File: config.mk
export PLATFORM = ihp-sg13g2
export DESIGN_NAME = mem_access_unit
export DESIGN_NICKNAME = d
export VERILOG_FILES = /design/src/rtl/mem_access_unit.sv
export SDC_FILE = /design/constraint.sdc
export NUM_CORES = 1
export LEC_CHECK = 0
export BUFFER_PORTS_ARGS = -buffer_cell sg13g2_buf_2
export CAP_MARGIN = 20
export CORE_UTILIZATION = 55
export CTS_CLUSTER_SIZE = 5
export DETAILED_ROUTE_END_ITERATION = 7
export PLACE_DENSITY = 0.87
export SETUP_SLACK_MARGIN = 0.4
export SLEW_MARGIN = 0
export SYNTH_ARGS = -nofsm -noshare
export SYNTH_HDL_FRONTEND = slang
export SYNTH_SLANG_ARGS = --single-unit
File: constraint.sdc
create_clock -name clk -period 1.8 [get_ports clk]
set_clock_uncertainty 0.1 [all_clocks]
set_input_delay 0.09 -clock clk [delete_from_list [all_inputs] [get_ports clk]]
set_output_delay 0.09 -clock clk [all_outputs]
set_load 0.02 [all_outputs]
File: src/rtl/mem_access_unit.sv
// mem_access_unit: load/store unit between the CPU datapath and a word-wide
// Avalon-style data RAM port. Byte/half/word requests become word-aligned bus
// cycles with byteenables and lane-replicated write data. Load data is
// extracted from the addressed lanes and sign/zero-extended.
//
// Optional feature macro: MAU_ALIGN_CHECK_EN
//   defined   - misaligned half/word requests skip the bus and respond with rsp_err=1
//   undefined - no checking; low address bits are ignored (forced alignment), rsp_err=0
//
// state | meaning
// IDLE  | waiting for a request, req_ready high
// BUS   | avm_read/avm_write asserted, held while avm_waitrequest
// LAT   | read accepted, counting down the fixed read latency
// RESP  | rsp_valid pulse for one cycle
module mem_access_unit #(
    parameter int READ_LATENCY = 1
) (
    input  logic        clk,
    input  logic        rst_n,
    input  logic        req_valid,
    output logic        req_ready,
    input  logic        req_write,
    input  logic [1:0]  req_size,
    input  logic        req_signed,
    input  logic [31:0] req_addr,
    input  logic [31:0] req_wdata,
    output logic        rsp_valid,
    output logic [31:0] rsp_rdata,
    output logic        rsp_err,
    output logic [31:0] avm_address,
    output logic        avm_read,
    output logic        avm_write,
    output logic [3:0]  avm_byteenable,
    output logic [31:0] avm_writedata,
    input  logic        avm_waitrequest,
    input  logic [31:0] avm_readdata
);

    typedef enum logic [1:0] {
        IDLE = 2'd0,
        BUS  = 2'd1,
        LAT  = 2'd2,
        RESP = 2'd3
    } state_t;

    state_t      state;
    logic [2:0]  lat_cnt;
    logic [1:0]  size_q;
    logic        signed_q;
    logic [1:0]  off_q;

    logic        misaligned;
    logic [3:0]  be_next;
    logic [31:0] wd_next;
    logic [31:0] load_ext;
    logic [7:0]  lane8;
    logic [15:0] lane16;

    assign req_ready = (state == IDLE);

`ifdef MAU_ALIGN_CHECK_EN
    // Flag half accesses on odd bytes and word accesses off a word boundary.
    always_comb begin
        misaligned = 1'b0;
        if (req_size == 2'b01)
            misaligned = req_addr[0];
        else if (req_size[1])
            misaligned = |req_addr[1:0];
    end
`else
    assign misaligned = 1'b0;
`endif

    // Byte enables and lane-replicated write data for the incoming request.
    always_comb begin
        be_next = 4'b1111;
        wd_next = req_wdata;
        case (req_size)
            2'b00: begin
                be_next = 4'b0001 << req_addr[1:0];
                wd_next = {4{req_wdata[7:0]}};
            end
            2'b01: begin
                be_next = req_addr[1] ? 4'b1100 : 4'b0011;
                wd_next = {2{req_wdata[15:0]}};
            end
            default: begin
                be_next = 4'b1111;
                wd_next = req_wdata;
            end
        endcase
    end

    // Lane extraction and extension of returning read data, using the latched request shape.
    always_comb begin
        lane8    = avm_readdata[{off_q, 3'b000} +: 8];
        lane16   = avm_readdata[{off_q[1], 4'b0000} +: 16];
        load_ext = avm_readdata;
        case (size_q)
            2'b00:   load_ext = {{24{signed_q & lane8[7]}}, lane8};
            2'b01:   load_ext = {{16{signed_q & lane16[15]}}, lane16};
            default: load_ext = avm_readdata;
        endcase
    end

    // Access sequencer with registered bus and response outputs.
    always_ff @(posedge clk or negedge rst_n) begin
        if (!rst_n) begin
            state          <= IDLE;
            lat_cnt        <= 3'd0;
            size_q         <= 2'b00;
            signed_q       <= 1'b0;
            off_q          <= 2'b00;
            avm_address    <= 32'h0;
            avm_read       <= 1'b0;
            avm_write      <= 1'b0;
            avm_byteenable <= 4'h0;
            avm_writedata  <= 32'h0;
            rsp_valid      <= 1'b0;
            rsp_rdata      <= 32'h0;
            rsp_err        <= 1'b0;
        end else begin
            rsp_valid <= 1'b0;
            case (state)
                IDLE: begin
                    if (req_valid) begin
                        size_q   <= req_size;
                        signed_q <= req_signed;
                        off_q    <= req_addr[1:0];
                        if (misaligned) begin
                            rsp_valid <= 1'b1;
                            rsp_err   <= 1'b1;
                            rsp_rdata <= 32'h0;
                            state     <= RESP;
                        end else begin
                            avm_address    <= {req_addr[31:2], 2'b00};
                            avm_byteenable <= be_next;
                            avm_writedata  <= wd_next;
                            avm_read       <= ~req_write;
                            avm_write      <= req_write;
                            state          <= BUS;
                        end
                    end
                end
                BUS: begin
                    if (!avm_waitrequest) begin
                        avm_read  <= 1'b0;
                        avm_write <= 1'b0;
                        if (avm_write) begin
                            rsp_valid <= 1'b1;
                            rsp_err   <= 1'b0;
                            rsp_rdata <= 32'h0;
                            state     <= RESP;
                        end else begin
                            lat_cnt <= 3'(READ_LATENCY);
                            state   <= LAT;
                        end
                    end
                end
                LAT: begin
                    if (lat_cnt == 3'd1) begin
                        rsp_valid <= 1'b1;
                        rsp_err   <= 1'b0;
                        rsp_rdata <= load_ext;
                        state     <= RESP;
                    end else begin
                        lat_cnt <= lat_cnt - 3'd1;
                    end
                end
                RESP: begin
                    state <= IDLE;
                end
                default: state <= IDLE;
            endcase
        end
    end

endmodule

# Yosys cells after proc, flatten, opt, wreduce, memory -nomap -nowiden

Cells that the tools add are included.

Add/sub/neg operators: 1
Multipliers: 0
Divide/modulo/power cells: 0
Order comparisons: 0
Equal/unequal tests: 12
Shift operators: 3
Mux-type cells: 30
Bitwise gates (word level): 3
Reduce and logical (&&, ||, !) cells: 10

Operator list:

| operator            | number |
|---|---|
| $pmux 32 s2         | 3 |
| $mux 32             | 3 |
| $shiftx 32x6->16    | 1 |
| $shiftx 32x6->8     | 1 |
| $ne 2x2->1 const B  | 6 |
| $mux 1              | 10 |
| $mux 3              | 3 |
| $pmux 1 s2          | 4 |
| $pmux 2 s4          | 1 |
| $pmux 4 s2          | 1 |
| $reduce_and 4->1    | 2 |
| $eq 2x1->1 const B  | 3 |
| $logic_not 2->1     | 3 |
| $mux 2              | 3 |
| $pmux 3 s2          | 1 |
| $reduce_and 3->1    | 2 |
| $eq 2x2->1 const B  | 2 |
| $mux 4              | 1 |
| $reduce_bool 2->1   | 2 |
| $shl 1x2->4 const A | 1 |
| $eq 3x1->1 const B  | 1 |
| $sub 3x1->3 const B | 1 |
| $and 1x1->1         | 2 |
| $reduce_and 2->1    | 1 |
| $not 1->1           | 1 |

Register bits: 112
Bits in latches: 0
Bits in writable memories: 0
Bits in read-only memories: 0
Input bits: 104
Output and inout port bits: 105
Logic and storage cells: 72
Memories: 0

# Depth between registers and ports, before layout

Depth after elaboration: 5
Mapped depth: 8
Mapped depth without buffers: 4

# Worst setup path after synthesis

OpenSTA, ideal clock, no wires.

Path type: register to register
From: reg state[1]
To: reg avm_address[2]
Library setup time: 0.122 ns
Data arrival time: 0.873 ns
Data required time: 1.578 ns
Setup slack: 0.705 ns
Stages on the path, launching flop included: 8
Path buffers: 4
Period minus slack after synthesis: 1.095 ns
Cell sequence: dfrbpq_1 buf_8 nor2b_1 and2_1 buf_2 buf_8 buf_8 mux2_1

Longest elaborated chain between the ends: 2

RTL lines:

| item                       | RTL line | text |
|---|---|---|
| start: declaration         | 46       | `state_t state;` |
| start signal: assignment   | 109      | `state <= IDLE;` |
| start signal: assignment   | 134      | `state <= RESP;` |
| start signal: assignment   | 141      | `state <= BUS;` |
| $logic_not 2->1            | 124      | `case (state)` |
| $reduce_and 2->1 (no line) | --       |  |
| end signal: assignment     | 136      | `avm_address <= {req_addr[31:2], 2'b00};` |
| end: declaration           | 30       | `output logic [31:0] avm_address,` |

No other way between the ends.
A chain may end at the register's enable or synchronous reset.

# Worst setup path after layout

From: in req_size[1]
To: reg avm_writedata[16]

Longest elaborated chain between the ends: 2
Elaborated cells on any way between the ends: 3
Those cells by class: 1 x eq/ne; 1 x mux; 1 x reduce/logical

RTL lines:

| item                                                 | RTL line | text |
|---|---|---|
| start: declaration                                   | 23       | `input logic [1:0] req_size,` |
| $eq 2x1->1 / $logic_not 2->1 (equally long branches) | 78       | `case (req_size)` |
| $pmux 32 s2 *                                        | 78       |  |
| end signal: assignment                               | 138      | `avm_writedata <= wd_next;` |
| end: declaration                                     | 34       | `output logic [31:0] avm_writedata,` |

Every way passes the cells marked *; elsewhere a longest branch is shown, timed or not.

==> flow_results.xml <==
<?xml version="1.0" encoding="UTF-8"?>
<metrics>
  <group name="power_and_ir_drop">
    <metric name="internal_power" unit="mW">7.331</metric>
    <metric name="power_after_layout" unit="mW">10.49</metric>
    <metric name="netSwitchingFraction" unit="%">30.13</metric>
    <metric name="leakage" unit="nW">373.6</metric>
    <metric name="power.combinational.fraction" unit="%">36.4</metric>
    <metric name="clkPwrFrac" unit="%">11.7</metric>
    <metric name="cellPowerDensity" unit="nW/um^2">747.1</metric>
    <metric name="power.share.sequential" unit="%">51.9</metric>
    <metric name="switching_power" unit="mW">3.161</metric>
    <metric name="vdd_ir_drop_max" unit="mV">14.72</metric>
  </group>
  <group name="drt">
    <metric name="wire_per_inst" unit="um">32.42</metric>
    <metric name="route.metal3.wl" unit="um">11660</metric>
    <metric name="detail_route.wirelength.metal2" unit="um">14790</metric>
    <metric name="post-route-drc-count" unit="">0</metric>
    <metric name="drt_first_iter_violations" unit="">538</metric>
    <metric name="antenna_left" unit="">0</metric>
    <metric name="totalWireLength" unit="um">29180</metric>
    <metric name="vias" unit="">5835</metric>
    <metric name="metal4RoutedLength" unit="um">2614</metric>
    <metric name="vias_per_cell" unit="">6.483</metric>
    <metric name="number_of_iterations_in_the_first_detailed_routing_pass" unit="">5</metric>
    <metric name="dr.max_layer_used" unit="">Metal5</metric>
  </group>
  <group name="min_path">
    <metric name="worst_hold_path.endpoint" unit="">rsp_rdata[4]$_DFFE_PN0P_</metric>
    <metric name="min-delay-path-class" unit="">in -&gt; reg</metric>
    <metric name="worst_hold_path.num_cells" unit="">5</metric>
    <metric name="hp-start" unit="">avm_readdata[4]</metric>
  </group>
  <group name="setup_path">
    <metric name="required" unit="ns">1.92</metric>
    <metric name="setup.reg_to_reg.worst_slack" unit="ns">0.46</metric>
    <metric name="worst_path_largest_cell_delay" unit="ns">0.39</metric>
    <metric name="sequence_of_cells_on_the_critical_path" unit="">dlygate4sd3_1, buf_2, buf_1, buf_2, nor2b_1, a21oi_1, dlygate4sd3_1, a21oi_1</metric>
    <metric name="cp-start-kind" unit="">primary input</metric>
    <metric name="worst_setup_path_end_kind" unit="">flop</metric>
    <metric name="register_to_register_path_depth" unit="">6</metric>
    <metric name="critical_path_class" unit="">in -&gt; reg</metric>
    <metric name="critPathSlowestCell" unit="">sg13g2_dlygate4sd3_1</metric>
    <metric name="arrival" unit="ns">1.48</metric>
    <metric name="reg2reg_to" unit="">rsp_rdata[23]$_DFFE_PN0P_</metric>
    <metric name="rr_startpoint" unit="">lat_cnt[1]$_DFFE_PN0P_</metric>
    <metric name="cp.buffers_inverters" unit="">5</metric>
    <metric name="path_delay_family" unit="">buffers and inverters</metric>
    <metric name="timing.critical_path.fanout_max" unit="">8</metric>
  </group>
  <group name="floorplanning">
    <metric name="top_level_ports" unit="">209</metric>
    <metric name="fp.dieW" unit="um">169.6</metric>
    <metric name="die_h" unit="um">169.6</metric>
    <metric name="dieArea" unit="um^2">28750</metric>
    <metric name="design.core.area" unit="um^2">17720</metric>
    <metric name="floorplan_row_count" unit="">35</metric>
    <metric name="tapCellCount" unit="">0</metric>
    <metric name="initial_standard_cell_utilization_of_the_core" unit="%">56.21</metric>
  </group>
  <group name="cells_and_area">
    <metric name="nNetsFinal" unit="">1005</metric>
    <metric name="finalCoreUtilization" unit="%">79.27</metric>
    <metric name="drive_gt1_share" unit="%">26.78</metric>
    <metric name="final_cell_count_no_fill" unit="">900</metric>
    <metric name="final_cell_mix" unit="">210 x sg13g2_buf_2, 110 x sg13g2_dfrbpq_1, 106 x sg13g2_dlygate4sd3_1</metric>
    <metric name="n_fill_cell" unit="">619</metric>
    <metric name="antennaDiodeCount" unit="">0</metric>
    <metric name="ff_latch_area" unit="um^2">5440</metric>
    <metric name="flow.area_growth_from_synthesis" unit="%">41.03</metric>
    <metric name="multiInputGateArea" unit="um^2">3883</metric>
    <metric name="most_frequent_standard_cell_in_the_layout_excluding_fill_and_tap_cells" unit="">sg13g2_buf_2</metric>
    <metric name="layout.cell_area.non_filler" unit="um^2">14050</metric>
  </group>
  <group name="global_routing">
    <metric name="wire_length_of_the_first_global_routing_pass" unit="um">43320</metric>
    <metric name="grt_remaining_overflow" unit="">0</metric>
    <metric name="first_global_vias" unit="">5749</metric>
    <metric name="grt_start_max_net_pins" unit="">17</metric>
    <metric name="antenna_violations_before_repair" unit="">0</metric>
    <metric name="groute.usage.overall" unit="%">13.47</metric>
  </group>
  <group name="clock_network">
    <metric name="clk_root_buffer_cell" unit="">sg13g2_buf_4</metric>
    <metric name="clock_tree.htree_level_count" unit="">4</metric>
    <metric name="max-clock-path-buffers" unit="">2</metric>
    <metric name="clock_sinks" unit="">111</metric>
    <metric name="cts_tree" unit="">done</metric>
    <metric name="cts_made_buffers" unit="">17</metric>
    <metric name="worst_setup_hold_path_clk_slew" unit="ns">0.04</metric>
    <metric name="clk_latency" unit="ns">0.33</metric>
  </group>
  <group name="synthesis">
    <metric name="seq_area_frac_synth" unit="%">54.60</metric>
    <metric name="synth.distinct_cells" unit="">29</metric>
    <metric name="postSynth.topFlopCell" unit="">sg13g2_dfrbpq_1</metric>
    <metric name="cell_area_after_technology_mapping" unit="um^2">9959</metric>
    <metric name="synth-simple-area-share" unit="%">16.67</metric>
    <metric name="synth-seq-cells" unit="">111</metric>
    <metric name="yosysWarningCount" unit="">1</metric>
    <metric name="post_synth_mux_area_share" unit="%">10.97</metric>
    <metric name="avgSynthCellArea" unit="um^2">18.55</metric>
    <metric name="largest_family_of_logic_cells_by_synthesized_area" unit="">simple AND/OR/NAND/NOR gates</metric>
    <metric name="postSynthCellCount" unit="">537</metric>
    <metric name="post_synthesis_xor_xnor_area_fraction" unit="%">0.1458</metric>
    <metric name="synth-compound-area-share" unit="%">11.09</metric>
  </group>
  <group name="outcome">
    <metric name="violations" unit="">max-fanout violations</metric>
    <metric name="run_status" unit="">finished, violations left</metric>
  </group>
  <group name="sta">
    <metric name="min_period" unit="ns">1.364</metric>
    <metric name="setup_tns" unit="ns">0</metric>
    <metric name="postLayoutSetupSlackWorst" unit="ns">0.4357</metric>
    <metric name="setup_viol_count_final" unit="">0</metric>
    <metric name="slew-limit-headroom" unit="%">86.80</metric>
    <metric name="timing.fmax" unit="MHz">733.0</metric>
    <metric name="drv_fanout" unit="">1</metric>
    <metric name="hold_slack" unit="ns">0.03407</metric>
    <metric name="timing.final.hold_violations" unit="">0</metric>
    <metric name="timing.final.crit_share" unit="%">75.79</metric>
    <metric name="grt_setup_unrepaired" unit="">yes</metric>
    <metric name="worstMarginPinSlew" unit="ns">0.3310</metric>
    <metric name="finalMaxSlewViolations" unit="">0</metric>
  </group>
  <group name="place">
    <metric name="portBuffers" unit="">205</metric>
    <metric name="placedCellCount" unit="">768</metric>
    <metric name="post-place-ws" unit="ns">0.3227</metric>
    <metric name="detailed_place.area" unit="um^2">11820</metric>
    <metric name="globalplace.congestion" unit="">0.5979</metric>
    <metric name="dp.final_hpwl" unit="um">18920</metric>
  </group>
  <group name="flow_run">
    <metric name="number_of_maximum_capacitance_violations" unit="">0</metric>
  </group>
</metrics>
-- per-layer routing --
layer   up-vias  global-route usage, %
Metal5        -                      0
Metal4       16                  1.460
Metal3      393                  18.72
Metal2     2758                  35.82
Metal1     2668                      -
-- worst reg2reg max path, stage by stage (launching register included) --
cell and delay [ns]:
sg13g2_dfrbpq_1 0.20, sg13g2_nand2b_2 0.15, sg13g2_or3_2 0.25, sg13g2_buf_1 0.17, sg13g2_buf_1 0.16, sg13g2_nand3_1 0.08
sg13g2_nand3_1 0.10
-- kinds of logic after synthesis --
logic type | count (synthesis)
AOI/OAI and AO/OA | 113
and+or+nand+nor | 192
xor gates and xnor gates | 1
DFF | 111
muxes | 58
buffers and inverters | 61
other | 1
-- state kept, by name, indices dropped and copies added, names as in the netlist --
register / flops
avm_address: 30
avm_byteenable: 4
avm_read: 1
avm_write: 1
avm_writedata: 32
lat_cnt: 3
off_q: 2
rsp_rdata: 32
rsp_valid: 1
signed_q: 1
size_q: 2
state: 2
-- area by class of cell --
cell class,instances,share of cell area (%)
clock inverter,1,0.03875
multi-input combinational,364,27.64
timing repair buffer,390,30.10
sequential,111,38.73
inverter,14,0.5426
tie,3,0.1550
clock buffer,17,2.790
-- worst max-delay path by stage --
stage / start / endpoint / slack (ns) / depth (start not counted)
2_1_floorplan: state[1]$_DFFE_PN0P_ / avm_address[2]$_DFFE_PN0P_ / 0.70 / 7
3_3_place_gp: state[1]$_DFFE_PN0P_ / avm_address[6]$_DFFE_PN0P_ / 0.43 / 5
3_5_place_dp: state[1]$_DFFE_PN0P_ / avm_writedata[20]$_DFFE_PN0P_ / 0.32 / 7
4_1_cts: state[1]$_DFFE_PN0P_ / avm_writedata[20]$_DFFE_PN0P_ / 0.41 / 7
5_1_grt: state[1]$_DFFE_PN0P_ / avm_writedata[20]$_DFFE_PN0P_ / 0.37 / 7
6_report: req_size[1] / avm_writedata[16]$_DFFE_PN0P_ / 0.44 / 8
-- power groups by stage --
| stage | Sequential (mW) | Combinational (mW) | Clock, mW |
|---|---|---|---|
| CTS | 5.40 | 3.67 | 1.25 |
| global route | 5.53 | 4.10 | 1.33 |
| finish | 5.44 | 3.82 | 1.23 |
| detailed placement | 5.41 | 3.51 | 0 |
| global placement | 5.39 | 3.39 | 0 |
| floorplan | 5.83 | 1.81 | 0 |
-- repair_timing --
action                                 4_1_cts  5_1_grt
hold buffers                               106        0
setup buffers                                2        6
resized for setup                            1        5
endpoints found under the hold margin      105        0
setup endpoints to repair                   21       77
pin swaps                                    1        3
-- synth_stat cells (all sizes together), types with 2 or more instances --
| library cell | n | area (um^2) |
|---|---|---|
| dfrbpq | 111 | 5438 |
| nand3 | 57 | 517.1 |
| mux2 | 56 | 1016 |
| a21oi | 50 | 453.6 |
| buf | 47 | 566.1 |
| nand2 | 44 | 319.3 |
| o21ai | 39 | 353.8 |
| nor2 | 29 | 210.5 |
| nor2b | 29 | 263.1 |
| inv | 14 | 76.20 |
| nand2b | 14 | 132.5 |
| a22oi | 10 | 108.5 |
| a21o | 8 | 101.6 |
| and2 | 8 | 72.58 |
| a221oi | 6 | 87.09 |
| nand4 | 3 | 32.66 |
| nor3 | 3 | 41.73 |
| mux4 | 2 | 76.20 |
| nand3b | 2 | 25.40 |
Power figures use the tool's default switching activity.
